The PDK used here is IHP SG13G2 with a modified .lib file: the timing, capacitance and power values were changed, while the .lef, .gds and wire RC files are unchanged. All results below are for the modified .lib, and differ from what the original PDK gives.

[config.mk]
export PLATFORM = ihp-sg13g2
export DESIGN_NAME = soc_system_pio_status_in
export DESIGN_NICKNAME = d
export VERILOG_FILES = /design/src/rtl/soc_system_pio_status_in.sv
export SDC_FILE = /design/constraint.sdc
export NUM_CORES = 1
export LEC_CHECK = 0
export ABC_AREA = 1
export BUFFER_PORTS_ARGS = -buffer_cell sg13g2_buf_4
export CAP_MARGIN = 20
export CORE_ASPECT_RATIO = 0.8
export CORE_MARGIN = 25
export CORE_UTILIZATION = 53
export CTS_CLUSTER_SIZE = 6
export DETAILED_ROUTE_END_ITERATION = 16
export GPL_ROUTABILITY_DRIVEN = 0
export GPL_TIMING_DRIVEN = 0
export LIB_FILES = /design/modified/sg13g2_stdcell_typ_1p20V_25C.lib
export PLACE_DENSITY = 0.87
export SLEW_MARGIN = 20
export SYNTH_ARGS = -nofsm -noshare
export SYNTH_HDL_FRONTEND = slang
export SYNTH_SLANG_ARGS = --single-unit
[constraint.sdc]
create_clock -name clk -period 0.8 [get_ports clk]
set_input_delay 0.04 -clock clk [delete_from_list [all_inputs] [get_ports clk]]
set_output_delay 0.04 -clock clk [all_outputs]
set_load 0.05 [all_outputs]
[src/rtl/soc_system_pio_status_in.sv]
// Avalon-MM input PIO: synchronizes a fabric status bus, captures per-bit edges into a
// write-1-to-clear register and raises a level interrupt for unmasked captured edges.
module soc_system_pio_status_in #(
  parameter int unsigned      WIDTH       = 19,
  parameter int unsigned      EDGE_TYPE   = 0,
  parameter logic [WIDTH-1:0] RESET_VALUE = '0
) (
  input  logic             clk,
  input  logic             reset_n,
  input  logic [1:0]       address,
  input  logic             chipselect,
  input  logic             write_n,
  input  logic [31:0]      writedata,
  input  logic [WIDTH-1:0] in_port,
  output logic [31:0]      readdata,
  output logic             irq
);

  localparam logic [1:0] AddrData    = 2'd0;
  localparam logic [1:0] AddrIrqMask = 2'd2;
  localparam logic [1:0] AddrEdgeCap = 2'd3;

  logic [WIDTH-1:0] sync1_q, sync1_d;
  logic [WIDTH-1:0] sync2_q, sync2_d;
  logic [WIDTH-1:0] prev_q, prev_d;
  logic [WIDTH-1:0] mask_q, mask_d;
  logic [WIDTH-1:0] cap_q, cap_d;
  logic [31:0]      readdata_q, readdata_d;

  logic [WIDTH-1:0] rise, fall, edge_det, clr;
  logic             wr_en;

  // Upper write-data bits have no storage when the bus is narrower than the word.
  if (WIDTH < 32) begin : g_unused_wdata
    logic unused_wdata;
    assign unused_wdata = ^writedata[31:WIDTH];
  end

  assign wr_en = chipselect && !write_n;

  // Edge detection on the synchronized bus, mode fixed at elaboration.
  always_comb begin
    rise = sync2_q & ~prev_q;
    fall = ~sync2_q & prev_q;
    edge_det = '0;
    case (EDGE_TYPE)
      0:       edge_det = rise;
      1:       edge_det = fall;
      default: edge_det = rise | fall;
    endcase
  end

  // Next-state for synchronizer, mask, capture and the registered read mux.
  always_comb begin
    sync1_d = in_port;
    sync2_d = sync1_q;
    prev_d  = sync2_q;

    mask_d = mask_q;
    if (wr_en && address == AddrIrqMask) begin
      mask_d = writedata[WIDTH-1:0];
    end

    clr = '0;
    if (wr_en && address == AddrEdgeCap) begin
      clr = writedata[WIDTH-1:0];
    end
    // A new edge overrides a same-cycle clear so no event is lost.
    cap_d = edge_det | (cap_q & ~clr);

    readdata_d = '0;
    case (address)
      AddrData:    readdata_d[WIDTH-1:0] = sync2_q;
      AddrIrqMask: readdata_d[WIDTH-1:0] = mask_q;
      AddrEdgeCap: readdata_d[WIDTH-1:0] = cap_q;
      default:     readdata_d = '0;
    endcase
  end

  // State registers with asynchronous active-low reset.
  always_ff @(posedge clk or negedge reset_n) begin
    if (!reset_n) begin
      sync1_q    <= RESET_VALUE;
      sync2_q    <= RESET_VALUE;
      prev_q     <= RESET_VALUE;
      mask_q     <= '0;
      cap_q      <= '0;
      readdata_q <= '0;
    end else begin
      sync1_q    <= sync1_d;
      sync2_q    <= sync2_d;
      prev_q     <= prev_d;
      mask_q     <= mask_d;
      cap_q      <= cap_d;
      readdata_q <= readdata_d;
    end
  end

  assign readdata = readdata_q;
  // Built only from flops so the interrupt line cannot glitch.
  assign irq      = |(cap_q & mask_q);

endmodule

[ihp-sg13g2_excerpts/config.mk]
# Some lines of ihp-sg13g2/config.mk
# The design's config.mk overrides what is set with ?=.
export DONT_USE_CELLS += \
sg13g2_lgcp_1 \
sg13g2_sighold \
sg13g2_slgcp_1 \
sg13g2_dfrbp_2
export MIN_ROUTING_LAYER    ?= Metal2
export MAX_ROUTING_LAYER    ?= Metal5
[ihp-sg13g2_excerpts/tech.lef]
# Some lines of ihp-sg13g2/lef/sg13g2_tech.lef
LAYER Metal2
  TYPE ROUTING ;
  DIRECTION VERTICAL ;
  PITCH 0.48 ;
  WIDTH 0.20 ;
END Metal2
LAYER Metal3
  TYPE ROUTING ;
  DIRECTION HORIZONTAL ;
  PITCH 0.42 ;
  WIDTH 0.20 ;
END Metal3
LAYER Metal4
  TYPE ROUTING ;
  DIRECTION VERTICAL ;
  PITCH 0.48 ;
  WIDTH 0.20 ;
END Metal4
LAYER Metal5
  TYPE ROUTING ;
  DIRECTION HORIZONTAL ;
  PITCH 0.42 ;
  WIDTH 0.20 ;
END Metal5
# Some lines of ihp-sg13g2/lef/sg13g2_stdcell.lef
SITE CoreSite
  CLASS CORE ;
  SIZE 0.48 BY 3.78 ;
END CoreSite
[ihp-sg13g2_excerpts/setRC.tcl]
# Some lines of ihp-sg13g2/setRC.tcl
# kohm/um and pF/um, for estimates until the routed wires are extracted.
set_layer_rc -layer Metal2 -resistance 2.53519E-03 -capacitance 1.69121E-04
set_layer_rc -layer Metal3 -resistance 1.54329E-03 -capacitance 1.82832E-04
set_layer_rc -layer Metal4 -resistance 6.31424E-04 -capacitance 1.66454E-04
set_layer_rc -layer Metal5 -resistance 6.84051E-04 -capacitance 8.57431E-05
set_wire_rc -signal -resistance 2.07259E-03 -capacitance 1.73072E-04
set_wire_rc -clock -resistance 2.48603E-03 -capacitance 1.44812E-04
[ihp-sg13g2_excerpts/modified/cells.lib]
/* modified .lib: these are not the original PDK's values */
/* An excerpt, not the whole library; the values are the modified ones that the flow read. Cells:
   for some kinds of gate, the type with the most instances after synthesis of the first run. Some
   cells of the worst setup path after synthesis of the first run are included. Some of that path's
   arcs have their delay table, with only the index points near the path's slews and loads. Of an
   arc's conditions, only those that set its delay on the path are kept. The other tables are
   samples, cut to their first index points. Everything else is left out. */
/* /design/modified/sg13g2_stdcell_typ_1p20V_25C.lib (modified) */
library (sg13g2_stdcell_typ_1p20V_25C) {
  delay_model : table_lookup;
  capacitive_load_unit (1,pf);
  leakage_power_unit : "1pW";
  time_unit : "1ns";
  voltage_unit : "1V";
  nom_voltage : 1.2;
  power_lut_template (POWER_7x7ds1) {
    variable_1 : input_transition_time;
    variable_2 : total_output_net_capacitance;
  }
  lu_table_template (TIMING_DELAY_7x7ds1) {
    variable_1 : input_net_transition;
    variable_2 : total_output_net_capacitance;
  }
  power_lut_template (passive_POWER_7x1ds1) {
    variable_1 : input_transition_time;
  }
  cell (sg13g2_a22oi_1) {
    area : 10.8486;
    cell_leakage_power : 191.634;
    pin (Y) {
      direction : "output";
      function : "!((A1*A2)+(B1*B2))";
      max_capacitance : 0.3;
      timing () {
        related_pin : "A1";
        timing_sense : negative_unate;
        timing_type : combinational;
        cell_rise (TIMING_DELAY_7x7ds1) {
          index_1 ("0.0186, 0.0966");
          index_2 ("0.001, 0.0234, 0.039");
          values ( \
            "0.0367712, 0.126174, 0.187504", \
            "0.055779, 0.148822, 0.210406" \
          );
        }
      }
    }
    pin (A1) {
      direction : "input";
      capacitance : 0.00366226;
      rise_capacitance : 0.00363507;
      fall_capacitance : 0.00368945;
    }
    pin (A2) {
      direction : "input";
      capacitance : 0.00365291;
      rise_capacitance : 0.00371353;
      fall_capacitance : 0.00359231;
    }
    pin (B1) {
      direction : "input";
      capacitance : 0.00358469;
      rise_capacitance : 0.00374656;
      fall_capacitance : 0.00342283;
    }
    pin (B2) {
      direction : "input";
      capacitance : 0.00355816;
      rise_capacitance : 0.00363297;
      fall_capacitance : 0.00348336;
    }
  }
  cell (sg13g2_and3_1) {
    area : 12.7008;
    cell_leakage_power : 318.257;
    pin (X) {
      direction : "output";
      function : "(A*B*C)";
      max_capacitance : 0.3;
      timing () {
        related_pin : "B";
        timing_sense : positive_unate;
        timing_type : combinational;
        cell_rise (TIMING_DELAY_7x7ds1) {
          index_1 ("0.0186, 0.0966");
          index_2 ("0.001, 0.0234");
          values ( \
            "0.062436, 0.10998", \
            "0.081762, 0.12976" \
          );
        }
      }
    }
    pin (A) {
      direction : "input";
      capacitance : 0.00332179;
      rise_capacitance : 0.00331247;
      fall_capacitance : 0.00333111;
    }
    pin (B) {
      direction : "input";
      capacitance : 0.00329388;
      rise_capacitance : 0.00334905;
      fall_capacitance : 0.0032387;
    }
    pin (C) {
      direction : "input";
      capacitance : 0.00330445;
      rise_capacitance : 0.00337536;
      fall_capacitance : 0.00323354;
    }
  }
  cell (sg13g2_buf_1) {
    area : 7.2576;
    cell_leakage_power : 206.293;
    pin (X) {
      direction : "output";
      function : "A";
      max_capacitance : 0.3;
      timing () {
        related_pin : "A";
        timing_sense : positive_unate;
        timing_type : combinational;
        cell_rise (TIMING_DELAY_7x7ds1) {
          index_1 ("0.0186, 0.0966");
          index_2 ("0.001, 0.0234");
          values ( \
            "0.0397607, 0.092252", \
            "0.0663794, 0.119382" \
          );
        }
      }
    }
    pin (A) {
      direction : "input";
      capacitance : 0.00296504;
      rise_capacitance : 0.00300348;
      fall_capacitance : 0.00292661;
    }
  }
  cell (sg13g2_dfrbpq_1) {
    area : 48.9888;
    cell_leakage_power : 658.566;
    pin (Q) {
      direction : "output";
      function : "IQ";
      max_capacitance : 0.3;
      timing () {
        related_pin : "CLK";
        timing_sense : non_unate;
        timing_type : rising_edge;
        cell_fall (TIMING_DELAY_7x7ds1) {
          index_1 ("0.0186, 0.0966");
          index_2 ("0.001, 0.0234, 0.039");
          values ( \
            "0.0956567, 0.129653, 0.151113", \
            "0.118974, 0.153049, 0.174594" \
          );
        }
      }
    }
    pin (CLK) {
      direction : "input";
      capacitance : 0.00310204;
      rise_capacitance : 0.00332567;
      fall_capacitance : 0.00284114;
      internal_power () {
        rise_power (passive_POWER_7x1ds1) {
          index_1 ("0.0186, 0.0966");
          values ( \
            "0.0128143, 0.0123662" \
          );
        }
      }
    }
    pin (D) {
      direction : "input";
      capacitance : 0.00158997;
      rise_capacitance : 0.00157867;
      fall_capacitance : 0.00160129;
    }
    pin (RESET_B) {
      direction : "input";
      capacitance : 0.00569706;
      rise_capacitance : 0.00570818;
      fall_capacitance : 0.00568779;
    }
    ff (IQ,IQN) {
      clear : "RESET_B'";
      clocked_on : "CLK";
      next_state : "D";
    }
  }
  cell (sg13g2_inv_1) {
    area : 5.4432;
    cell_leakage_power : 140.497;
    pin (Y) {
      direction : "output";
      function : "!(A)";
      max_capacitance : 0.3;
      timing () {
        related_pin : "A";
        timing_sense : negative_unate;
        timing_type : combinational;
        cell_rise (TIMING_DELAY_7x7ds1) {
          index_1 ("0.0186, 0.0966, 0.174");
          index_2 ("0.001, 0.0234");
          values ( \
            "0.0148066, 0.0611258", \
            "0.02868, 0.0917129", \
            "0.0356107, 0.115942" \
          );
        }
      }
      internal_power () {
        related_pin : "A";
        rise_power (POWER_7x7ds1) {
          index_1 ("0.0186, 0.0966, 0.174");
          index_2 ("0.001, 0.0234");
          values ( \
            "0.00151837, 0.00195253", \
            "0.00151792, 0.00171085", \
            "0.0017014, 0.00165515" \
          );
        }
      }
    }
    pin (A) {
      direction : "input";
      capacitance : 0.00332624;
      rise_capacitance : 0.00338627;
      fall_capacitance : 0.00326622;
    }
  }
  cell (sg13g2_nand2_1) {
    area : 7.2576;
    cell_leakage_power : 189.302;
    pin (Y) {
      direction : "output";
      function : "!(A*B)";
      max_capacitance : 0.3;
      timing () {
        related_pin : "A";
        timing_sense : negative_unate;
        timing_type : combinational;
        cell_fall (TIMING_DELAY_7x7ds1) {
          index_1 ("0.0186, 0.0966");
          index_2 ("0.039, 0.0648");
          values ( \
            "0.206671, 0.322443", \
            "0.253195, 0.369142" \
          );
        }
      }
      timing () {
        related_pin : "B";
        timing_sense : negative_unate;
        timing_type : combinational;
        cell_rise (TIMING_DELAY_7x7ds1) {
          index_1 ("0.0186, 0.0966, 0.174");
          index_2 ("0.001, 0.0234");
          values ( \
            "0.029127, 0.0992607", \
            "0.0574603, 0.14682", \
            "0.0725317, 0.18491" \
          );
        }
      }
    }
    pin (A) {
      direction : "input";
      capacitance : 0.00308795;
      rise_capacitance : 0.00313257;
      fall_capacitance : 0.00304332;
    }
    pin (B) {
      direction : "input";
      capacitance : 0.00318659;
      rise_capacitance : 0.00331275;
      fall_capacitance : 0.00306041;
    }
  }
  cell (sg13g2_nor2_1) {
    area : 7.2576;
    cell_leakage_power : 135.995;
    pin (Y) {
      direction : "output";
      function : "!(A+B)";
      max_capacitance : 0.3;
      timing () {
        related_pin : "A";
        timing_sense : negative_unate;
        timing_type : combinational;
        cell_rise (TIMING_DELAY_7x7ds1) {
          index_1 ("0.0186, 0.0966, 0.174");
          index_2 ("0.001, 0.0234, 0.039");
          values ( \
            "0.0364947, 0.150438, 0.228546", \
            "0.0570812, 0.177515, 0.255885", \
            "0.0682672, 0.201141, 0.280511" \
          );
        }
      }
    }
    pin (A) {
      direction : "input";
      capacitance : 0.00282783;
      rise_capacitance : 0.00280133;
      fall_capacitance : 0.00285434;
    }
    pin (B) {
      direction : "input";
      capacitance : 0.00271473;
      rise_capacitance : 0.00278328;
      fall_capacitance : 0.00264617;
    }
  }
  cell (sg13g2_o21ai_1) {
    area : 9.072;
    cell_leakage_power : 173.497;
    pin (Y) {
      direction : "output";
      function : "!((A1+A2)*B1)";
      max_capacitance : 0.3;
      timing () {
        related_pin : "B1";
        timing_sense : negative_unate;
        timing_type : combinational;
        when : "(!A1 * A2)";
        cell_fall (TIMING_DELAY_7x7ds1) {
          index_1 ("0.0186, 0.0966");
          index_2 ("0.001, 0.0234, 0.039");
          values ( \
            "0.0195408, 0.0802694, 0.121398", \
            "0.032844, 0.105539, 0.147287" \
          );
        }
      }
      internal_power () {
        related_pin : "B1";
        rise_power (POWER_7x7ds1) {
          index_1 ("0.0186, 0.0966, 0.174");
          index_2 ("0.001, 0.0234");
          values ( \
            "0.00165709, 0.00215961", \
            "0.00150703, 0.00192866", \
            "0.00165211, 0.00178712" \
          );
        }
      }
    }
    pin (A1) {
      direction : "input";
      capacitance : 0.00310183;
      rise_capacitance : 0.00318705;
      fall_capacitance : 0.00301661;
    }
    pin (A2) {
      direction : "input";
      capacitance : 0.00307335;
      rise_capacitance : 0.00324534;
      fall_capacitance : 0.00290137;
    }
    pin (B1) {
      direction : "input";
      capacitance : 0.00295286;
      rise_capacitance : 0.00303565;
      fall_capacitance : 0.00287007;
    }
  }
  cell (sg13g2_tielo) {
    area : 7.2576;
    cell_leakage_power : 111.068;
    pin (L_LO) {
      direction : "output";
      function : "0";
    }
  }
}
The following results are with the modified .lib, not the original.
**The excerpt's cells in the synthesized netlist of the first run**

Instances and area:

| cell | count | total area (µm²) |
|---|---|---|
| dfrbpq_1 | 114 | 5584.7 |
| o21ai_1 | 80 | 725.8 |
| inv_1 | 58 | 315.7 |
| nand2_1 | 28 | 203.2 |
| a22oi_1 | 23 | 249.5 |
| buf_1 | 16 | 116.1 |
| nor2_1 | 4 | 29.0 |
| and3_1 | 2 | 25.4 |
| tielo | 1 | 7.3 |
| types not in the excerpt (7) | 13 | 143.3 |
| total | 339 | 7400.1 |

**Cell delays on the worst setup path before layout of the first run**

Ideal clock, no wire load.

- Path type: register -> output
- Launch clock arrival: 0.0000 ns

Arc by arc:

| cell | pins | edges | input transition (ns) | fanout | output load (pF) | cell delay (ns) | arrival at the output (ns) |
|---|---|---|---|---|---|---|---|
| dfrbpq_1 | CLK->Q | rise->fall | 0.0000 | 3 | 0.0094 | 0.1028 | 0.1028 |
| nand2_1 | B->Y | fall->rise | 0.0239 | 1 | 0.0030 | 0.0375 | 0.1404 |
| o21ai_1 | B1->Y | rise->fall | 0.0294 | 1 | 0.0028 | 0.0266 | 0.1669 |
| nor2_1 | A->Y | fall->rise | 0.0237 | 1 | 0.0034 | 0.0498 | 0.2167 |
| and3_1 | B->X | rise->rise | 0.0410 | 1 | 0.0031 | 0.0725 | 0.2893 |
| nand2_1 | A->Y | rise->fall | 0.0208 | 1 | 0.0500 | 0.2574 | 0.5466 |

- Arrival: 0.5466 ns
- Required time: 0.7600 ns
- Setup slack: 0.2134 ns

The following results are with the modified .lib, not the original.
==> results of run 1 <==
==> state kept, by name, indices dropped and copies added, names as in the netlist <==
signal    flops
sync1_q      19
readdata     19
prev_d       19
mask_q       19
prev_q       19
cap_q        19
==> power groups by stage <==
stage               Clock, mW  Combinational, mW  Sequential (mW)
finish                   6.44               1.46             9.54
global route             6.80               1.56             9.57
CTS                      6.44               1.41             9.53
detailed placement          0               1.13             9.58
global placement            0               1.05             9.56
floorplan                   0              0.398             9.69
==> layer usage <==
| metal | vias to the layer above | global-route usage, % | wire, um |
|---|---|---|---|
| Metal3 | 135 | 11.5 | 6790 |
| Metal2 | 1494 | 20.3 | 8720 |
| Metal4 | 2 | 0.432 | 799 |
| Metal5 | - | 0 | 8 |
| Metal1 | 1602 | - | - |
==> per-stage QoR <==
stage                     instance area [um2]  setup TNS (ns)
after floorplan                          7490               0
after global placement                   8400               0
after detailed placement                 8620           -4.46
after CTS                               10400          -0.222
after global routing                    10400          -0.189
final                                   10400          -0.131
==> logic make-up (layout without fill, tap and decap cells) <==
| family | Yosys count | in the layout | share of synthesized area (%) |
|---|---|---|---|
| AND/OR/NAND/NOR | 40 | 40 | 4.36 |
| flip-flops | 114 | 114 | 75.5 |
| buffers and inverters | 81 | 287 | 6.89 |
| other | 1 | 13 | 0.0981 |
| AO/OA/AOI/OAI | 103 | 103 | 13.2 |
==> critical path, stage by stage (launching register included) <==
cell	delay (ns)
sg13g2_dfrbpq_1	0.12
sg13g2_a22oi_1	0.09
sg13g2_nand2_2	0.08
sg13g2_nor2_2	0.07
sg13g2_nand2_2	0.07
sg13g2_buf_8	0.08
==> cells in the mapped netlist, types with 2 or more instances <==
library cell,n
sg13g2_dfrbpq_1,114
sg13g2_and3_1,2
sg13g2_buf_4,3
sg13g2_nor2_1,4
sg13g2_buf_1,16
sg13g2_nand2_2,3
sg13g2_inv_1,58
sg13g2_nand2_1,28
sg13g2_o21ai_1,80
sg13g2_buf_2,3
sg13g2_a22oi_1,23
==> repair_timing <==
item | 4_1_cts | 5_1_grt
gates resized for setup | 12 | 7
pin swaps | 6 | 4
hold endpoints to repair | 70 | 0
setup buffers | 3 | 1
gates cloned | 0 | 0
endpoints found under the setup margin | 1 | 10
hold buffers | 46 | 0
==> how the worst min path moves through the flow <==
| stage | depth (start not counted) | endpoint |
|---|---|---|
| floorplan | 0 | sync1_q[0]$_DFF_PN0_ |
| global placement | 1 | sync1_q[12]$_DFF_PN0_ |
| detailed placement | 1 | sync1_q[14]$_DFF_PN0_ |
| CTS | 6 | mask_q[9]$_DFFE_PN0P_ |
| global route | 6 | mask_q[10]$_DFFE_PN0P_ |
| finish | 6 | mask_q[10]$_DFFE_PN0P_ |
==> layout make-up <==
type / instances / area share (%)
plain buffers: 22 / 1.80
clock buffers: 49 / 8.24
clock inverters: 14 / 0.733
inverters: 59 / 3.11
multi-input cells: 143 / 12.7
flip-flops and latches: 114 / 53.8
tie cells: 13 / 0.907
repair buffers: 143 / 18.6
==> report_table.html, run 1 <==
<table>
<tr><th>Metric</th><th>Value</th></tr>
<tr><th colspan="2">Status</th></tr>
<tr><td>Outcome</td><td>finished with violations</td></tr>
<tr><td>Failing checks</td><td>max-fanout violations, negative setup slack</td></tr>
<tr><th colspan="2">Power and ir drop</th></tr>
<tr><td>Cell Int Power</td><td>14.5 mW</td></tr>
<tr><td>P per Cell Area</td><td>1680 nW/um2</td></tr>
<tr><td>Power Total</td><td>17.4 mW</td></tr>
<tr><td>Switching power as a share of total power</td><td>16.9%</td></tr>
<tr><td>Leakage power</td><td>525 nW</td></tr>
<tr><td>Worst-case vdd ir drop</td><td>12.6 mV</td></tr>
<tr><td>Clock network fraction of total power</td><td>36.9%</td></tr>
<tr><td>Sw Pwr</td><td>2.95 mW</td></tr>
<tr><td>Relative contribution of combinational cells to total power</td><td>8.4%</td></tr>
<tr><td>Flop pwr share</td><td>54.7%</td></tr>
<tr><th colspan="2">Cells and area</th></tr>
<tr><td>Number of filler cells placed in the layout</td><td>468</td></tr>
<tr><td>Finished Layout Cells</td><td>557</td></tr>
<tr><td>Fraction of final layout cells with drive strength greater than 1</td><td>25.1%</td></tr>
<tr><td>Area taken by flip-flops and latches</td><td>5600 um2</td></tr>
<tr><td>Syn-to-layout area delta</td><td>40.5%</td></tr>
<tr><td>Area taken by multi-input logic gates</td><td>1320 um2</td></tr>
<tr><td>Top library cells by usage in the layout, fill and taps aside</td><td>sg13g2_dfrbpq_1, sg13g2_buf_4, sg13g2_o21ai_1</td></tr>
<tr><td>Commonest non-fill, non-tap cell in the layout</td><td>sg13g2_dfrbpq_1</td></tr>
<tr><td>Number of nets in the layout</td><td>602</td></tr>
<tr><td>Final core utilization</td><td>77.5%</td></tr>
<tr><td>Antenna diodes</td><td>0</td></tr>
<tr><th colspan="2">Worst hold path</th></tr>
<tr><td>Hold/Removal Path Class</td><td>input pin to flip-flop</td></tr>
<tr><td>Hold path start</td><td>write_n</td></tr>
<tr><th colspan="2">GRT</th></tr>
<tr><td>Number of antenna violations at the first check in global routing</td><td>0</td></tr>
<tr><td>Total global routing overflow</td><td>0</td></tr>
<tr><td>All-Layer GR Usage</td><td>7.78%</td></tr>
<tr><td>Largest net degree at the start of global routing</td><td>17</td></tr>
<tr><td>Wire length of the first global-routing pass</td><td>24.5 mm</td></tr>
<tr><td>Via count of the first global-routing pass</td><td>3353</td></tr>
<tr><th colspan="2">Die</th></tr>
<tr><td>Floorplan die width</td><td>182 um</td></tr>
<tr><td>Number of core rows</td><td>27</td></tr>
<tr><td>Core area</td><td>13400 um2</td></tr>
<tr><td>TAP cells</td><td>0</td></tr>
<tr><td>Die area</td><td>28400 um2</td></tr>
<tr><td>Effective utilization at floorplan</td><td>55.1%</td></tr>
<tr><td>I/O pin count</td><td>90</td></tr>
<tr><td>Die H</td><td>156 um</td></tr>
<tr><th colspan="2">Clocking</th></tr>
<tr><td>Number of buffers created by CTS</td><td>49</td></tr>
<tr><td>Clock transition at the registers of the reported paths</td><td>0.03 ns</td></tr>
<tr><td>Buffer cell driving the clock tree root</td><td>sg13g2_buf_4</td></tr>
<tr><td>Longest Clk Path Bufs</td><td>3</td></tr>
<tr><td>Sinks on the clock net</td><td>114</td></tr>
<tr><td>Clock tree from TritonCTS</td><td>done</td></tr>
<tr><td>Number of levels in the clock H-tree</td><td>5</td></tr>
<tr><td>Clock latency on the worst-skew pair</td><td>0.36 ns</td></tr>
<tr><th colspan="2">Synthesis</th></tr>
<tr><td>Primary flip-flop cell chosen by synthesis mapping</td><td>sg13g2_dfrbpq_1</td></tr>
<tr><td>Flop and latch count out of synthesis</td><td>114</td></tr>
<tr><td>Area of the mapped netlist</td><td>7400 um2</td></tr>
<tr><td>Area share of the leading cell type in the synthesized netlist</td><td>75.5%</td></tr>
<tr><td>Number of unique standard cell types used by synthesis</td><td>16</td></tr>
<tr><td>Cell type contributing the most total cell area after synthesis</td><td>sg13g2_dfrbpq_1</td></tr>
<tr><td>Syn avg cell area</td><td>21.8 um2</td></tr>
<tr><td>Sequential-to-total area share from yosys stat</td><td>75.5%</td></tr>
<tr><td>Total of warnings raised by yosys</td><td>1</td></tr>
<tr><td>Number of cells produced by synthesis</td><td>339</td></tr>
<tr><td>Top cells by area in the synthesized netlist</td><td>sg13g2_dfrbpq_1, sg13g2_o21ai_1, sg13g2_inv_1, sg13g2_a22oi_1, sg13g2_nand2_1</td></tr>
<tr><th colspan="2">Detailed routing</th></tr>
<tr><td>Detailed-route via count</td><td>3233</td></tr>
<tr><td>Drt first-iter violations</td><td>248</td></tr>
<tr><td>DRC violation count after routing</td><td>0</td></tr>
<tr><td>Number of vias per cell after detailed routing</td><td>5.80</td></tr>
<tr><td>DRT antenna net count</td><td>0</td></tr>
<tr><td>Wire length per cell after detailed routing</td><td>29.3 um</td></tr>
<tr><td>Number of search-and-repair iterations in the first detailed-routing pass</td><td>4</td></tr>
<tr><td>Total Routed Length</td><td>16.3 mm</td></tr>
<tr><th colspan="2">Timing</th></tr>
<tr><td>Fin. max-slew vios</td><td>0</td></tr>
<tr><td>Max-fanout violation count</td><td>1</td></tr>
<tr><td>Post-layout worst setup margin</td><td>-0.131 ns</td></tr>
<tr><td>Tightest Pin Transition</td><td>0.216 ns</td></tr>
<tr><td>Unrepaired setup endpoints after global routing</td><td>yes</td></tr>
<tr><td>Hold slack</td><td>0.0313 ns</td></tr>
<tr><td>Post-layout minimum cycle time</td><td>0.931 ns</td></tr>
<tr><td>Endpoints failing hold</td><td>0</td></tr>
<tr><td>Clock tree skew after final layout</td><td>0.00797 ns</td></tr>
<tr><td>Maximum clock rate</td><td>1.07 GHz</td></tr>
<tr><td>Final setup fails</td><td>1</td></tr>
<tr><td>Rel. slew slack</td><td>91.4%</td></tr>
<tr><td>Share of the clock period used by the worst path</td><td>116%</td></tr>
<tr><th colspan="2">Worst setup path</th></tr>
<tr><td>Kind of end point of the critical path</td><td>primary output</td></tr>
<tr><td>Crit path arrival time</td><td>0.89 ns</td></tr>
<tr><td>Crit. Startpoint</td><td>mask_q[5]$_DFFE_PN0P_</td></tr>
<tr><td>Reg2Reg Capture Point</td><td>readdata[6]$_DFF_PN0_</td></tr>
<tr><td>Number of cells traversed by the worst register-to-register path</td><td>3</td></tr>
<tr><td>Critical path required time</td><td>0.76 ns</td></tr>
<tr><td>End point of the critical path</td><td>irq</td></tr>
<tr><td>Origin of the critical flop-to-flop path</td><td>cap_q[6]$_DFF_PN0_</td></tr>
<tr><td>Worst Path Class, Setup</td><td>flip-flop to primary output</td></tr>
<tr><td>Type of element launching the critical path</td><td>flip-flop</td></tr>
<tr><td>Max FO, Critical Path</td><td>3</td></tr>
<tr><td>Worst reg2reg setup slack</td><td>0.16 ns</td></tr>
<tr><th colspan="2">Job</th></tr>
<tr><td>Total of max-cap violations</td><td>0</td></tr>
<tr><th colspan="2">Placement</th></tr>
<tr><td>Total half-perimeter wirelength after legalization and detailed placement</td><td>10.4 mm</td></tr>
<tr><td>Total of buffers placed on input and output ports</td><td>63</td></tr>
<tr><td>Pre-CTS setup slack</td><td>-0.213 ns</td></tr>
<tr><td>Count of placed standard cells including taps</td><td>444</td></tr>
</table>
(Power assumes the default switching activity.)
==> run 2: changes to the inputs <==
--- a/config.mk
+++ b/config.mk
@@ -16,7 +16,7 @@
 export GPL_ROUTABILITY_DRIVEN = 0
 export GPL_TIMING_DRIVEN = 0
 export LIB_FILES = /design/modified/sg13g2_stdcell_typ_1p20V_25C.lib
-export PLACE_DENSITY = 0.87
+export PLACE_DENSITY = 0.83
 export SLEW_MARGIN = 20
 export SYNTH_ARGS = -nofsm -noshare
 export SYNTH_HDL_FRONTEND = slang
The following results are with the modified .lib, not the original.
==> run 2 against run 1 <==
Compared with the run above:
- the flow still finishes with violations (max-fanout violations, negative setup slack)
- combinational power hardly changed
- cell area is 0.28% higher
- clock power is 0.6% higher
- global-route usage is 0.087 points lower
- cell count is 0.18% lower
- critical endpoint unchanged
==> report_table.html, run 2 (synthesized netlist as in run 1, its figures left out) <==
<table>
<tr><th>Metric</th><th>Value</th></tr>
<tr><th colspan="2">Detailed routing</th></tr>
<tr><td>Wire length per cell after detailed routing</td><td>30.3 um (was 29.3 um)</td></tr>
<tr><td>Number of search-and-repair iterations in the first detailed-routing pass</td><td>4 (unchanged)</td></tr>
<tr><td>Drt first-iter violations</td><td>297 (was 248)</td></tr>
<tr><td>DRT antenna net count</td><td>0 (unchanged)</td></tr>
<tr><td>Detailed-route via count</td><td>3301 (was 3233)</td></tr>
<tr><td>Number of vias per cell after detailed routing</td><td>5.94 (was 5.80)</td></tr>
<tr><td>DRC violation count after routing</td><td>0 (unchanged)</td></tr>
<tr><td>Total Routed Length</td><td>16.8 mm (was 16.3 mm)</td></tr>
<tr><th colspan="2">GRT</th></tr>
<tr><td>Via count of the first global-routing pass</td><td>3359 (was 3353)</td></tr>
<tr><td>Wire length of the first global-routing pass</td><td>24.2 mm (was 24.5 mm)</td></tr>
<tr><td>All-Layer GR Usage</td><td>7.69% (was 7.78%)</td></tr>
<tr><td>Largest net degree at the start of global routing</td><td>17 (unchanged)</td></tr>
<tr><td>Number of antenna violations at the first check in global routing</td><td>0 (unchanged)</td></tr>
<tr><td>Total global routing overflow</td><td>0 (unchanged)</td></tr>
<tr><th colspan="2">Die</th></tr>
<tr><td>Effective utilization at floorplan</td><td>55.1% (unchanged)</td></tr>
<tr><td>Number of core rows</td><td>27 (unchanged)</td></tr>
<tr><td>I/O pin count</td><td>90 (unchanged)</td></tr>
<tr><td>TAP cells</td><td>0 (unchanged)</td></tr>
<tr><td>Core area</td><td>13400 um2 (unchanged)</td></tr>
<tr><td>Floorplan die width</td><td>182 um (unchanged)</td></tr>
<tr><td>Die area</td><td>28400 um2 (unchanged)</td></tr>
<tr><td>Die H</td><td>156 um (unchanged)</td></tr>
<tr><th colspan="2">Power and ir drop</th></tr>
<tr><td>P per Cell Area</td><td>1680 nW/um2 (about the same)</td></tr>
<tr><td>Flop pwr share</td><td>54.7% (about the same)</td></tr>
<tr><td>Relative contribution of combinational cells to total power</td><td>8.3% (was 8.4%)</td></tr>
<tr><td>Clock network fraction of total power</td><td>37.0% (was 36.9%)</td></tr>
<tr><td>Power Total</td><td>17.5 mW (was 17.4 mW)</td></tr>
<tr><td>Worst-case vdd ir drop</td><td>17.7 mV (was 12.6 mV)</td></tr>
<tr><td>Sw Pwr</td><td>3.00 mW (was 2.95 mW)</td></tr>
<tr><td>Cell Int Power</td><td>14.5 mW (about the same)</td></tr>
<tr><td>Switching power as a share of total power</td><td>17.1% (was 16.9%)</td></tr>
<tr><td>Leakage power</td><td>523 nW (was 525 nW)</td></tr>
<tr><th colspan="2">Clocking</th></tr>
<tr><td>Clock tree from TritonCTS</td><td>done (unchanged)</td></tr>
<tr><td>Buffer cell driving the clock tree root</td><td>sg13g2_buf_4 (unchanged)</td></tr>
<tr><td>Sinks on the clock net</td><td>114 (unchanged)</td></tr>
<tr><td>Clock transition at the registers of the reported paths</td><td>0.03 ns (about the same)</td></tr>
<tr><td>Clock latency on the worst-skew pair</td><td>0.37 ns (was 0.36 ns)</td></tr>
<tr><td>Longest Clk Path Bufs</td><td>3 (unchanged)</td></tr>
<tr><td>Number of levels in the clock H-tree</td><td>5 (unchanged)</td></tr>
<tr><td>Number of buffers created by CTS</td><td>49 (unchanged)</td></tr>
<tr><th colspan="2">Timing</th></tr>
<tr><td>Tightest Pin Transition</td><td>0.217 ns (was 0.216 ns)</td></tr>
<tr><td>Rel. slew slack</td><td>91.3% (was 91.4%)</td></tr>
<tr><td>Hold slack</td><td>0.0198 ns (was 0.0313 ns)</td></tr>
<tr><td>Post-layout worst setup margin</td><td>-0.116 ns (was -0.131 ns)</td></tr>
<tr><td>Unrepaired setup endpoints after global routing</td><td>yes (unchanged)</td></tr>
<tr><td>Clock tree skew after final layout</td><td>0.0126 ns (was 0.00797 ns)</td></tr>
<tr><td>Endpoints failing hold</td><td>0 (unchanged)</td></tr>
<tr><td>Share of the clock period used by the worst path</td><td>115% (was 116%)</td></tr>
<tr><td>Max-fanout violation count</td><td>1 (unchanged)</td></tr>
<tr><td>Final setup fails</td><td>3 (was 1)</td></tr>
<tr><td>Maximum clock rate</td><td>1.09 GHz (was 1.07 GHz)</td></tr>
<tr><td>Post-layout minimum cycle time</td><td>0.916 ns (was 0.931 ns)</td></tr>
<tr><td>Fin. max-slew vios</td><td>0 (unchanged)</td></tr>
<tr><th colspan="2">Worst setup path</th></tr>
<tr><td>Type of element launching the critical path</td><td>flip-flop (unchanged)</td></tr>
<tr><td>Critical-path cell list</td><td>nand2_2 &gt; o21ai_1 &gt; nor2_1 &gt; and3_1 &gt; nand2_2 &gt; buf_8 (was a22oi_1 &gt; nand2_2 &gt; nor2_2 &gt; nand2_2 &gt; buf_8)</td></tr>
<tr><td>Worst reg2reg setup slack</td><td>0.19 ns (was 0.16 ns)</td></tr>
<tr><td>Crit. Startpoint</td><td>mask_q[4]$_DFFE_PN0P_ (was mask_q[5]$_DFFE_PN0P_)</td></tr>
<tr><td>Most prevalent standard cell on the critical path</td><td>sg13g2_nand2_2 (unchanged)</td></tr>
<tr><td>Max FO, Critical Path</td><td>3 (unchanged)</td></tr>
<tr><td>Crit path arrival time</td><td>0.88 ns (was 0.89 ns)</td></tr>
<tr><td>Worst Path Class, Setup</td><td>flip-flop to primary output (unchanged)</td></tr>
<tr><td>Origin of the critical flop-to-flop path</td><td>cap_q[6]$_DFF_PN0_ (unchanged)</td></tr>
<tr><td>Critical path required time</td><td>0.76 ns (about the same)</td></tr>
<tr><td>Critical-path cell with the highest stage delay</td><td>sg13g2_dfrbpq_2 (was sg13g2_dfrbpq_1)</td></tr>
<tr><td>Kind of cell with the highest combined delay on the critical path</td><td>simple AND/OR/NAND/NOR gates (unchanged)</td></tr>
<tr><td>Highest cell delay on the worst timing path</td><td>0.13 ns (was 0.12 ns)</td></tr>
<tr><td>Kind of end point of the critical path</td><td>primary output (unchanged)</td></tr>
<tr><td>Number of cells traversed by the worst register-to-register path</td><td>3 (unchanged)</td></tr>
<tr><td>Reg2Reg Capture Point</td><td>readdata[6]$_DFF_PN0_ (unchanged)</td></tr>
<tr><td>Crit path buffers/inverters</td><td>1 (unchanged)</td></tr>
<tr><th colspan="2">Cells and area</th></tr>
<tr><td>Area taken by multi-input logic gates</td><td>1330 um2 (was 1320 um2)</td></tr>
<tr><td>Commonest non-fill, non-tap cell in the layout</td><td>sg13g2_dfrbpq_1 (unchanged)</td></tr>
<tr><td>Final design instance area without fill</td><td>10400 um2 (about the same)</td></tr>
<tr><td>Area taken by flip-flops and latches</td><td>5610 um2 (was 5600 um2)</td></tr>
<tr><td>Number of filler cells placed in the layout</td><td>454 (was 468)</td></tr>
<tr><td>Fraction of final layout cells with drive strength greater than 1</td><td>26.6% (was 25.1%)</td></tr>
<tr><td>Top library cells by usage in the layout, fill and taps aside</td><td>sg13g2_dfrbpq_1, sg13g2_buf_4, sg13g2_o21ai_1 (unchanged)</td></tr>
<tr><td>Number of nets in the layout</td><td>601 (was 602)</td></tr>
<tr><td>Syn-to-layout area delta</td><td>40.9% (was 40.5%)</td></tr>
<tr><td>Antenna diodes</td><td>0 (unchanged)</td></tr>
<tr><td>Finished Layout Cells</td><td>556 (was 557)</td></tr>
<tr><th colspan="2">Worst hold path</th></tr>
<tr><td>Number of cells traversed by the worst hold path</td><td>6 (unchanged)</td></tr>
<tr><td>Hold path start</td><td>write_n (unchanged)</td></tr>
<tr><td>Hold worst-path end</td><td>mask_q[0]$_DFFE_PN0P_ (was mask_q[10]$_DFFE_PN0P_)</td></tr>
<tr><td>Hold/Removal Path Class</td><td>input pin to flip-flop (unchanged)</td></tr>
<tr><th colspan="2">Placement</th></tr>
<tr><td>Total half-perimeter wirelength after legalization and detailed placement</td><td>10.5 mm (was 10.4 mm)</td></tr>
<tr><td>Total of buffers placed on input and output ports</td><td>63 (unchanged)</td></tr>
<tr><td>Count of placed standard cells including taps</td><td>444 (unchanged)</td></tr>
<tr><td>Placed cell areas</td><td>8620 um2 (unchanged)</td></tr>
<tr><th colspan="2">Job</th></tr>
<tr><td>Total of max-cap violations</td><td>0 (unchanged)</td></tr>
<tr><th colspan="2">Status</th></tr>
<tr><td>Failing checks</td><td>max-fanout violations, negative setup slack (unchanged)</td></tr>
<tr><td>Outcome</td><td>finished with violations (unchanged)</td></tr>
</table>
run 2: how the worst max path moves through the flow:
stage / endpoint / slack [ns] / cells after the start
2_1_floorplan: irq / 0.21 / 5
3_3_place_gp: readdata[17]$_DFF_PN0_ / 0.03 / 1
3_5_place_dp: mask_q[17]$_DFFE_PN0P_ / -0.20 / 10
4_1_cts: irq / -0.11 / 6
5_1_grt: irq / -0.17 / 5
6_report: irq / -0.12 / 6
run 2: power by group through the flow:
stage	Clock [mW]	Combinational, mW	Sequential [mW]
floorplan	0	0.398	9.69
global placement	0	1.06	9.56
detailed placement	0	1.13	9.58
CTS	6.43	1.38	9.52
global route	6.83	1.55	9.59
finish	6.48	1.45	9.56
run 2: area by class of cell:
class | count | share of cell area [%]
flip-flops and latches | 114 | 53.8
tie cells | 13 | 0.905
repair buffers | 142 | 18.7
inverters | 59 | 3.11
plain buffers | 22 | 1.79
multi-input cells | 143 | 12.8
clock inverters | 14 | 0.731
clock buffers | 49 | 8.21
run 2: metal layers:
metal	vias to the layer above	wire, um	global-route usage [%]
Metal3	192	6920	11.6
Metal4	2	1450	0.224
Metal5	-	35	0
Metal2	1505	8420	20.0
Metal1	1602	-	-
run 2: what timing repair did:
item	4_1_cts	5_1_grt
pin swaps	2	11
setup endpoints to repair	1	16
hold endpoints to repair	67	0
cloned	0	0
setup buffers	0	1
hold buffers	48	0
gates resized for setup	5	22
run 2: metrics by stage:
| stage | setup slack (ns) | TNS (ns) | utilization [%] |
|---|---|---|---|
| 2_1_floorplan | 0.213 | 0 | - |
| 3_3_place_gp | 0.0277 | 0 | 62.6 |
| 3_5_place_dp | -0.204 | -3.94 | 64.2 |
| 4_1_cts | -0.107 | -0.155 | 77.1 |
| 5_1_grt | -0.170 | -0.315 | 77.7 |
| 6_report | -0.116 | -0.140 | 77.7 |
run 2: tightest hold or removal path, stage by stage:
cell and delay, ns:
sg13g2_buf_4 0.06, sg13g2_nor2b_2 0.04, sg13g2_nand2_2 0.04, sg13g2_buf_4 0.08, sg13g2_nand2_1 0.05, sg13g2_o21ai_1 0.04
==> run 3: changes to the inputs <==
==> constraint.sdc (replaced) <==
create_clock -name clk -period 0.8 [get_ports clk]
set_input_delay 0.08 -clock clk [delete_from_list [all_inputs] [get_ports clk]]
set_output_delay 0.08 -clock clk [all_outputs]
set_load 0.05 [all_outputs]
The following results are with the modified .lib, not the original.
==> run 3 against run 2 <==
Compared with the run above:
- the flow still finishes with violations (max-fanout violations, negative setup slack)
- flip-flop and latch count unchanged
- sequential share of layout area is 0.22 points higher
- power is 0.38% lower
- setup slack worse by 0.075 ns
- combinational power down 3%
- non-clock buffer count is 2 lower
- global-route usage about the same
- cell count shrank 0.36%
- utilization fell by 0.39 points
- critical endpoint unchanged
- largest cell class unchanged
- largest power group unchanged
==> report_table.html, run 3 (synthesized netlist as in run 1, its figures left out) <==
<table>
<tr><th>Metric</th><th>Value</th></tr>
<tr><th colspan="2">Status</th></tr>
<tr><td>Outcome</td><td>finished with violations (unchanged)</td></tr>
<tr><td>Failing checks</td><td>max-fanout violations, negative setup slack (unchanged)</td></tr>
<tr><th colspan="2">Timing</th></tr>
<tr><td>Rel. slew slack</td><td>91.2% (was 91.3%)</td></tr>
<tr><td>Final setup fails</td><td>1 (was 3)</td></tr>
<tr><td>Clock tree skew after final layout</td><td>0.00998 ns (was 0.0126 ns)</td></tr>
<tr><td>Maximum clock rate</td><td>1.01 GHz (was 1.09 GHz)</td></tr>
<tr><td>Setup TNS</td><td>-0.191 ns (was -0.140 ns)</td></tr>
<tr><td>Unrepaired setup endpoints after global routing</td><td>yes (unchanged)</td></tr>
<tr><td>Post-layout worst setup margin</td><td>-0.191 ns (was -0.116 ns)</td></tr>
<tr><td>Max-fanout violation count</td><td>1 (unchanged)</td></tr>
<tr><td>Fin. max-slew vios</td><td>0 (unchanged)</td></tr>
<tr><td>Share of the clock period used by the worst path</td><td>124% (was 115%)</td></tr>
<tr><td>Endpoints failing hold</td><td>0 (unchanged)</td></tr>
<tr><td>Tightest Pin Transition</td><td>0.220 ns (was 0.217 ns)</td></tr>
<tr><td>Post-layout minimum cycle time</td><td>0.991 ns (was 0.916 ns)</td></tr>
<tr><th colspan="2">Detailed routing</th></tr>
<tr><td>Number of vias per cell after detailed routing</td><td>5.87 (was 5.94)</td></tr>
<tr><td>Detailed-route via count</td><td>3251 (was 3301)</td></tr>
<tr><td>Wire length per cell after detailed routing</td><td>29.8 um (was 30.3 um)</td></tr>
<tr><td>Drt first-iter violations</td><td>340 (was 297)</td></tr>
<tr><td>DRT antenna net count</td><td>0 (unchanged)</td></tr>
<tr><td>DRC violation count after routing</td><td>0 (unchanged)</td></tr>
<tr><td>Total Routed Length</td><td>16.5 mm (was 16.8 mm)</td></tr>
<tr><td>Number of search-and-repair iterations in the first detailed-routing pass</td><td>4 (unchanged)</td></tr>
<tr><th colspan="2">Cells and area</th></tr>
<tr><td>Number of filler cells placed in the layout</td><td>473 (was 454)</td></tr>
<tr><td>Syn-to-layout area delta</td><td>40.2% (was 40.9%)</td></tr>
<tr><td>Area taken by flip-flops and latches</td><td>5600 um2 (was 5610 um2)</td></tr>
<tr><td>Antenna diodes</td><td>0 (unchanged)</td></tr>
<tr><td>Fraction of final layout cells with drive strength greater than 1</td><td>26.5% (was 26.6%)</td></tr>
<tr><td>Final design instance area without fill</td><td>10400 um2 (about the same)</td></tr>
<tr><td>Area taken by multi-input logic gates</td><td>1330 um2 (unchanged)</td></tr>
<tr><td>Final core utilization</td><td>77.3% (was 77.7%)</td></tr>
<tr><td>Commonest non-fill, non-tap cell in the layout</td><td>sg13g2_dfrbpq_1 (unchanged)</td></tr>
<tr><td>Top library cells by usage in the layout, fill and taps aside</td><td>sg13g2_dfrbpq_1, sg13g2_buf_4, sg13g2_o21ai_1 (unchanged)</td></tr>
<tr><td>Number of nets in the layout</td><td>599 (was 601)</td></tr>
<tr><th colspan="2">Job</th></tr>
<tr><td>Total of max-cap violations</td><td>0 (unchanged)</td></tr>
<tr><th colspan="2">Power and ir drop</th></tr>
<tr><td>Worst-case vdd ir drop</td><td>10.8 mV (was 17.7 mV)</td></tr>
<tr><td>Power Total</td><td>17.4 mW (was 17.5 mW)</td></tr>
<tr><td>Leakage power</td><td>518 nW (was 523 nW)</td></tr>
<tr><td>P per Cell Area</td><td>1680 nW/um2 (about the same)</td></tr>
<tr><th colspan="2">GRT</th></tr>
<tr><td>Largest net degree at the start of global routing</td><td>17 (unchanged)</td></tr>
<tr><td>Total global routing overflow</td><td>0 (unchanged)</td></tr>
<tr><td>Number of antenna violations at the first check in global routing</td><td>0 (unchanged)</td></tr>
<tr><td>All-Layer GR Usage</td><td>7.73% (was 7.69%)</td></tr>
<tr><td>Via count of the first global-routing pass</td><td>3363 (was 3359)</td></tr>
<tr><td>Wire length of the first global-routing pass</td><td>24.2 mm (unchanged)</td></tr>
<tr><th colspan="2">Die</th></tr>
<tr><td>TAP cells</td><td>0 (unchanged)</td></tr>
<tr><td>Floorplan die width</td><td>182 um (unchanged)</td></tr>
<tr><td>Die area</td><td>28400 um2 (unchanged)</td></tr>
<tr><td>I/O pin count</td><td>90 (unchanged)</td></tr>
<tr><td>Number of core rows</td><td>27 (unchanged)</td></tr>
<tr><td>Effective utilization at floorplan</td><td>55.1% (unchanged)</td></tr>
<tr><td>Core area</td><td>13400 um2 (unchanged)</td></tr>
<tr><td>Die H</td><td>156 um (unchanged)</td></tr>
<tr><th colspan="2">Worst setup path</th></tr>
<tr><td>Critical-path cell list</td><td>nand2_2 &gt; o21ai_1 &gt; nor2_1 &gt; and3_1 &gt; nand2_2 &gt; buf_8 (unchanged)</td></tr>
<tr><td>Kind of cell with the highest combined delay on the critical path</td><td>simple AND/OR/NAND/NOR gates (unchanged)</td></tr>
<tr><td>Most prevalent standard cell on the critical path</td><td>sg13g2_nand2_2 (unchanged)</td></tr>
<tr><td>Max FO, Critical Path</td><td>3 (unchanged)</td></tr>
<tr><td>Worst Path Class, Setup</td><td>flip-flop to primary output (unchanged)</td></tr>
<tr><td>Kind of end point of the critical path</td><td>primary output (unchanged)</td></tr>
<tr><td>Critical path required time</td><td>0.72 ns (was 0.76 ns)</td></tr>
<tr><td>Crit path buffers/inverters</td><td>1 (unchanged)</td></tr>
<tr><td>Crit path arrival time</td><td>0.91 ns (was 0.88 ns)</td></tr>
<tr><td>Highest cell delay on the worst timing path</td><td>0.12 ns (was 0.13 ns)</td></tr>
<tr><td>Critical-path cell with the highest stage delay</td><td>sg13g2_dfrbpq_2 (unchanged)</td></tr>
<tr><td>Type of element launching the critical path</td><td>flip-flop (unchanged)</td></tr>
<tr><th colspan="2">Placement</th></tr>
<tr><td>Total half-perimeter wirelength after legalization and detailed placement</td><td>10.5 mm (unchanged)</td></tr>
<tr><td>Total of buffers placed on input and output ports</td><td>63 (unchanged)</td></tr>
<tr><td>Placed cell areas</td><td>8620 um2 (unchanged)</td></tr>
<tr><td>Pre-CTS setup slack</td><td>-0.244 ns (was -0.204 ns)</td></tr>
<tr><th colspan="2">Clocking</th></tr>
<tr><td>Number of buffers created by CTS</td><td>49 (unchanged)</td></tr>
<tr><td>Clock tree from TritonCTS</td><td>done (unchanged)</td></tr>
<tr><td>Clock transition at the registers of the reported paths</td><td>0.03 ns (about the same)</td></tr>
<tr><td>Longest Clk Path Bufs</td><td>3 (unchanged)</td></tr>
<tr><td>Buffer cell driving the clock tree root</td><td>sg13g2_buf_4 (unchanged)</td></tr>
<tr><td>Sinks on the clock net</td><td>114 (unchanged)</td></tr>
<tr><td>Number of levels in the clock H-tree</td><td>5 (unchanged)</td></tr>
<tr><td>Clock latency on the worst-skew pair</td><td>0.37 ns (about the same)</td></tr>
<tr><th colspan="2">Worst hold path</th></tr>
<tr><td>Hold/Removal Path Class</td><td>input pin to flip-flop (unchanged)</td></tr>
</table>
[run 3: cell types whose count changed in the layout (fill, tap and decap cells not counted), sizes merged]
cell,delta
dlygate4sd3,-3
buf,+1
[run 3: per-stage QoR]
stage,instances,hold slack (ns)
2_1_floorplan,351,0.100
3_3_place_gp,414,0.113
3_5_place_dp,444,0.113
4_1_cts,552,0.0185
5_1_grt,554,0.00602
6_report,554,0.0361
[run 3: layout make-up]
type	count	area share, %
Sequential cell	114	54.0
Timing Repair Buffer	140	18.3
Multi-Input combinational cell	143	12.8
Clock buffer	49	8.25
Inverter	59	3.13
Buffer	22	1.80
Tie cell	13	0.909
Clock inverter	14	0.735
[run 3: repair_timing]
action / CTS / global route
resized for setup: 5 / 20
setup buffers: 0 / 2
endpoints found under the setup margin: 1 / 20
hold buffers: 45 / 0
pin swaps: 2 / 8
endpoints found under the hold margin: 67 / 0
[run 3: worst paths after layout]
check	start	slack (ns)	cells past startpoint	endpoint
worst max-delay path	cap_q[7]$_DFF_PN0_	-0.19	6	irq
worst min-delay path	write_n	0.04	6	mask_q[18]$_DFFE_PN0P_
worst max register to register	mask_q[4]$_DFFE_PN0P_	0.43	3	mask_q[4]$_DFFE_PN0P_
worst min register to register	sync1_q[7]$_DFF_PN0_	0.12	0	prev_d[7]$_DFF_PN0_
max in group asynchronous	reset_n	0.06	5	prev_q[10]$_DFF_PN0_
min in group asynchronous	reset_n	0.27	3	readdata[9]$_DFF_PN0_
[run 3: worst reg2reg max path: cells and delay by family, from the launching register on]
family	cells	stage delay, ns
AND/OR/NAND/NOR	1	0.08
buffers and inverters	1	0.05
AO/OA/AOI/OAI	1	0.04
flip-flops	1	0.12
[run 3: routing by layer]
metal / vias to the layer above / global-route usage [%] / wire length (um)
Metal1: 1595 / - / -
Metal2: 1509 / 20.5 / 8430
Metal3: 147 / 11.3 / 6880
Metal4: 0 / 0.256 / 1200
Metal5: - / 0 / 0
[run 3: where the power goes]
group          switching (mW)  total (mW)  internal (mW)
Combinational           0.720        1.41          0.694
Clock                    2.04        6.45           4.41
Sequential              0.203        9.56           9.35
